[config.mk]
export PLATFORM = asap7
export DESIGN_NAME = core_control_fsm
export DESIGN_NICKNAME = d
export VERILOG_FILES = /design/src/rtl/core_control_fsm.sv
export SDC_FILE = /design/constraint.sdc
export NUM_CORES = 1
export LEC_CHECK = 0
export ABC_AREA = 1
export ABC_CLOCK_PERIOD_IN_PS = 230
export BUFFER_PORTS_ARGS = -buffer_cell BUFx2_ASAP7_75t_R
export CAP_MARGIN = 20
export CORE_MARGIN = 2.5
export CORE_UTILIZATION = 45
export CORNER = BC
export CTS_CLUSTER_SIZE = 10
export DETAILED_ROUTE_END_ITERATION = 7
export HOLD_SLACK_MARGIN = 3.0
export PLACE_DENSITY = 0.78
export SLEW_MARGIN = 20
export SYNTH_ARGS = -nofsm -noshare
export SYNTH_HDL_FRONTEND = slang
export SYNTH_SLANG_ARGS = --single-unit
[constraint.sdc]
# times in ps, capacitances in fF
create_clock -name clk -period 230 [get_ports clk]
set_clock_uncertainty 10 [all_clocks]
set_input_delay 69 -clock clk [delete_from_list [all_inputs] [get_ports clk]]
set_output_delay 69 -clock clk [all_outputs]
set_load 0.5 [all_outputs]
[src/rtl/core_control_fsm.sv]
// rtl/core_control_fsm.sv - multi-cycle RV32I control unit with debug run/halt handling
module core_control_fsm #(
  parameter bit RESET_HALTED = 1'b0
) (
  input  logic       clk,
  input  logic       rst,
  input  logic [6:0] opcode,
  input  logic [2:0] f3,
  input  logic       mem_complete,
  input  logic       branch_taken,
  input  logic       halt_req,
  input  logic       resume_req,
  input  logic       abstract_req,
  output logic       halted,
  output logic       write_pc_ne,
  output logic       write_pc_ex,
  output logic       write_pc,
  output logic       write_ir,
  output logic       write_rd,
  output logic       write_csr,
  output logic       mem_read,
  output logic       mem_write,
  output logic       addr_sel,
  output logic [1:0] rd_sel,
  output logic [1:0] alu_insel1,
  output logic [1:0] alu_insel2,
  output logic       abstract_write,
  output logic       abstract_done
);

  localparam logic [6:0] OPC_OP     = 7'b0110011;
  localparam logic [6:0] OPC_OP_IMM = 7'b0010011;
  localparam logic [6:0] OPC_LUI    = 7'b0110111;
  localparam logic [6:0] OPC_AUIPC  = 7'b0010111;
  localparam logic [6:0] OPC_JAL    = 7'b1101111;
  localparam logic [6:0] OPC_JALR   = 7'b1100111;
  localparam logic [6:0] OPC_BRANCH = 7'b1100011;
  localparam logic [6:0] OPC_LOAD   = 7'b0000011;
  localparam logic [6:0] OPC_STORE  = 7'b0100011;
  localparam logic [6:0] OPC_FENCE  = 7'b0001111;
  localparam logic [6:0] OPC_SYSTEM = 7'b1110011;

  localparam logic [1:0] ALU1_RS = 2'b00;
  localparam logic [1:0] ALU1_PC = 2'b01;
  localparam logic [1:0] ALU1_ZR = 2'b10;
  localparam logic [1:0] ALU2_RS = 2'b00;
  localparam logic [1:0] ALU2_IM = 2'b01;
  localparam logic [1:0] ALU2_IS = 2'b10;
  localparam logic [1:0] RD_ALU  = 2'b00;
  localparam logic [1:0] RD_MEM  = 2'b01;
  localparam logic [1:0] RD_CSR  = 2'b10;

  typedef enum logic [2:0] {
    S_FETCH,
    S_EXEC,
    S_MEM,
    S_JUMP,
    S_HALTED,
    S_ABSTRACT,
    S_ACK
  } state_e;

  state_e state_q, state_d;
  logic   halted_q, halted_d;

  // State register plus the registered halted flag seen by the debug module
  always_ff @(posedge clk) begin
    if (rst) begin
      state_q  <= RESET_HALTED ? S_HALTED : S_FETCH;
      halted_q <= RESET_HALTED;
    end else begin
      state_q  <= state_d;
      halted_q <= halted_d;
    end
  end

  assign halted = halted_q;

  // Next-state and strobe decode; everything stays at its default while rst is high
  always_comb begin
    state_d        = state_q;
    write_pc_ne    = 1'b0;
    write_pc_ex    = 1'b0;
    write_ir       = 1'b0;
    write_rd       = 1'b0;
    write_csr      = 1'b0;
    mem_read       = 1'b0;
    mem_write      = 1'b0;
    addr_sel       = 1'b1;
    rd_sel         = RD_ALU;
    alu_insel1     = ALU1_RS;
    alu_insel2     = ALU2_RS;
    abstract_write = 1'b0;
    abstract_done  = 1'b0;

    if (!rst) begin
      case (state_q)
        S_FETCH: begin
          // halt is taken only before the access is issued
          if (halt_req) begin
            state_d = S_HALTED;
          end else begin
            mem_read = 1'b1;
            addr_sel = 1'b1;
            if (mem_complete) begin
              write_ir = 1'b1;
              state_d  = S_EXEC;
            end
          end
        end

        S_EXEC: begin
          state_d = S_FETCH;
          case (opcode)
            OPC_OP: begin
              write_rd    = 1'b1;
              write_pc_ne = 1'b1;
            end
            OPC_OP_IMM: begin
              // shifts take the shamt form of the immediate
              alu_insel2  = (f3 == 3'b001 || f3 == 3'b101) ? ALU2_IS : ALU2_IM;
              write_rd    = 1'b1;
              write_pc_ne = 1'b1;
            end
            OPC_LUI: begin
              alu_insel1  = ALU1_ZR;
              alu_insel2  = ALU2_IM;
              write_rd    = 1'b1;
              write_pc_ne = 1'b1;
            end
            OPC_AUIPC: begin
              alu_insel1  = ALU1_PC;
              alu_insel2  = ALU2_IM;
              write_rd    = 1'b1;
              write_pc_ne = 1'b1;
            end
            OPC_JAL: begin
              // rd receives the link value because write_rd and write_pc_ex coincide
              alu_insel1  = ALU1_PC;
              alu_insel2  = ALU2_IM;
              write_rd    = 1'b1;
              write_pc_ex = 1'b1;
            end
            OPC_JALR: begin
              alu_insel2  = ALU2_IM;
              write_rd    = 1'b1;
              write_pc_ex = 1'b1;
            end
            OPC_BRANCH: begin
              if (branch_taken) begin
                state_d = S_JUMP;
              end else begin
                write_pc_ne = 1'b1;
              end
            end
            OPC_LOAD, OPC_STORE: begin
              state_d = S_MEM;
            end
            OPC_FENCE: begin
              write_pc_ne = 1'b1;
            end
            OPC_SYSTEM: begin
              // f3=000 is the debug break; f3=100 is not a CSR op
              if (f3 == 3'b000 || f3 == 3'b100) begin
                state_d = S_HALTED;
              end else begin
                write_csr   = 1'b1;
                write_rd    = 1'b1;
                rd_sel      = RD_CSR;
                alu_insel1  = f3[2] ? ALU1_ZR : ALU1_RS;
                alu_insel2  = ALU2_IM;
                write_pc_ne = 1'b1;
              end
            end
            default: begin
              state_d = S_HALTED;
            end
          endcase
        end

        S_MEM: begin
          alu_insel1 = ALU1_RS;
          alu_insel2 = ALU2_IM;
          addr_sel   = 1'b0;
          if (opcode == OPC_LOAD) begin
            mem_read = 1'b1;
          end else begin
            mem_write = 1'b1;
          end
          if (mem_complete) begin
            write_pc_ne = 1'b1;
            if (opcode == OPC_LOAD) begin
              write_rd = 1'b1;
              rd_sel   = RD_MEM;
            end
            state_d = S_FETCH;
          end
        end

        S_JUMP: begin
          alu_insel1  = ALU1_PC;
          alu_insel2  = ALU2_IM;
          write_pc_ex = 1'b1;
          state_d     = S_FETCH;
        end

        S_HALTED: begin
          if (abstract_req) begin
            state_d = S_ABSTRACT;
          end else if (resume_req) begin
            state_d = S_FETCH;
          end
        end

        S_ABSTRACT: begin
          abstract_write = 1'b1;
          state_d        = S_ACK;
        end

        S_ACK: begin
          abstract_done = 1'b1;
          state_d       = S_HALTED;
        end

        default: begin
          state_d = S_HALTED;
        end
      endcase
    end

    halted_d = (state_d == S_HALTED) || (state_d == S_ABSTRACT);
    write_pc = write_pc_ne | write_pc_ex;
  end

endmodule

==> flow_summary.json <==
{
  "die_area_um2": 100.3,
  "finalPower_mw": 0.1363,
  "gr-usage-m4_pct": 1.533,
  "fin_setup_tns_ps": -339.4,
  "grt_usage_pct": 4.787,
  "seqCellArea_um2": 1.181,
  "period_share_pct": 114.8,
  "busiest_layer": "M3",
  "setup_viol": 14,
  "syn_nets": 132,
  "dr.pass1.iters": 2,
  "grt_first_pass_wirelength_um": 615,
  "synthDistinctLibCells": 23,
  "crit_top_cell": "BUFx2",
  "cts-root-buf": "BUFx2",
  "port_buffers": 34,
  "gp_congestion": 0.4862,
  "tightest_slew_ps": 27.93,
  "start_kind": "primary input",
  "dp_hpwl_um": 305.8,
  "grt_max_degree": 8,
  "slew_headroom_pct": 91.27,
  "yosysMostFrequentCell": "INVx1",
  "leakage_nw": 15.89,
  "critPathSlowestCell": "AND3x1",
  "rsz0062_at_grt": "yes",
  "crit_chain": "BUFx2 > NAND2x1 > NOR2x1 > BUFx3 > AND3x1 > OAI21x1 > NAND3x1 > BUFx2",
  "core_um2": 22.80,
  "hold_end": "state_q[2]",
  "synth_seq_cells": 4,
  "violations": "setup timing",
  "synth.avg_cell_area_um2": 0.09851,
  "ys_top_cells_by_area": "AND3x1 (12%), NAND2x1 (12%), DFFHQNx1 (10%), NOR2x1 (8.5%), AND2x2 (6.9%)",
  "critPathTopFamily": "simple AND/OR/NAND/NOR gates",
  "drive_gt1_share_pct": 60.66,
  "hold_ws_ps": 61.14,
  "end_kind": "output pin",
  "final.min_clock_period_ps": 263.9,
  "multi_input_comb_area_um2": 9.798,
  "numCtsBuffers": 3,
  "whs_path_depth": 3,
  "synth.yosys.warnings": 1,
  "hold_class": "primary input to flip-flop",
  "wire_per_inst_um": 1.926,
  "critPathArrivalTime_ps": 185,
  "status": "finished, violations left",
  "initialDrtViolationCount": 17,
  "fp.dieW_um": 10.02,
  "die_y_um": 10.02,
  "synth_top_cells_by_count": "INVx1 (17), AND3x1 (15), NAND2x1 (15), NOR2x1 (11), AND2x2 (9)",
  "clock_path_buffers": 2,
  "ctsHtreeMaxLevel": 1,
  "drc": 0,
  "cp_num_cells": 8,
  "clk_pin_slew_ps": 7,
  "area_growth_pct": 76.83,
  "yosysTopAreaCell": "AND3x1",
  "io_pins": 35,
  "synth_area_um2": 11.33,
  "vdd_drop_max_mv": 4.021,
  "maxSlewViolCount": 0,
  "r2r-end": "halted",
  "cts_tree": "built",
  "fill_cells": 92,
  "cp.required_ps": 151,
  "drv_cap": 0,
  "crit_buf_inv": 3,
  "synth.yosys.seq_area_share_pct": 10.30,
  "min-delay-start": "rst",
  "grt_pass1_vias": 1208,
  "fmax_mhz": 3789,
  "vias_per_cell": 5.682,
  "use_m3_pct": 9.772,
  "p_per_area_nw_per_um2": 6802,
  "wirelength_um": 418,
  "r2r_setup_slack_ps": 47,
  "initial_core_util_pct": 49.68,
  "grt_overflow": 0,
  "r2r-start": "state_q[1]",
  "grt_util_m2_pct": 9.372,
  "netlist.area_leader.share_pct": 11.58,
  "ys.flop_type": "DFFHQNx1",
  "crit_path_max_fanout": 4,
  "crit_type": "primary input to output pin",
  "hold_viol": 0,
  "async_reset_ff_share_pct": 0,
  "slowest_delay_ps": 20,
  "insertion_delay_ps": 25,
  "route.antenna.remaining_nets": 0,
  "vias": 1233,
  "numClockSinks": 4,
  "nets": 202,
  "diodes": 0,
  "rr_worst_depth": 9,
  "rows": 17,
  "synthCells": 115,
  "setup_slack_ps": -33.93
}
cells in the final DEF (no fill, tap or decap), drive strengths merged:
| cell type | n |
|---|---|
| INV | 23 |
| NOR3 | 2 |
| OAI21 | 6 |
| DFFHQN | 4 |
| AND5 | 1 |
| NAND3 | 1 |
| AO21 | 4 |
| AND3 | 15 |
| OA211 | 1 |
| NOR2 | 15 |
| OR4 | 1 |
| OA21 | 4 |
| AOI22 | 3 |
| BUF | 70 |
| AND2 | 10 |
| NAND2 | 19 |
| AOI21 | 4 |
cells by family (layout without fill, tap and decap cells):
family,Yosys count,after routing,synth area share (%)
AND/OR/NAND/NOR,64,64,56.37
buffers and inverters,25,93,11.45
AO/OA/AOI/OAI,22,22,21.88
flip-flops,4,4,10.30
worst min-delay path, stage by stage:
cell	delay (ps)
BUFx3	13
BUFx4f	15
NOR2x1	8
worst max path at each step:
stage,from,endpoint,slack (ps)
2_1_floorplan,opcode[1],write_rd,-11
3_3_place_gp,opcode[2],write_pc,-37
3_5_place_dp,opcode[2],write_rd,-40
4_1_cts,opcode[0],write_rd,-33
5_1_grt,opcode[2],write_rd,-38
6_report,opcode[5],write_pc,-34
power by group:
group	internal [mW]	total, mW	switching (mW)
Combinational	0.0399	0.0776	0.0377
Clock	0.0171	0.0275	0.0104
Sequential	0.0297	0.0311	0.00147
metal layers:
metal	vias up	wire length [µm]
M1	505	-
M2	633	146
M3	71	206
M4	24	33
M5	0	32
M6	0	0
M7	-	0
cell type report:
class / instances / share of cell area, %
inverter: 23 / 6.841
sequential: 4 / 5.895
multi-input combinational: 86 / 48.91
clock buffer: 3 / 1.092
timing repair buffer: 67 / 32.31
tap: 34 / 4.949
flip-flops by register name, indices dropped and copies added (netlist names):
name and cells:
state_q 3, halted 1
timing repair:
action | in CTS | in global routing
hold buffers | 0 | 0
setup buffers | 6 | 1
endpoints found under the setup margin | 16 | 16
pin swaps | 20 | 8
resized for setup | 42 | 16
through the flow:
step	worst slack, ps	util [%]	instance area, µm²	std cells
after floorplan	-11.23	-	11.42	115
after global placement	-37.03	74.36	16.96	207
after detailed placement	-39.55	74.36	16.96	207
after CTS	-33.21	84.65	19.30	216
after global routing	-38.29	87.85	20.03	217
final	-33.93	87.85	20.03	217
Note: power is estimated with default switching activity, not from simulation.
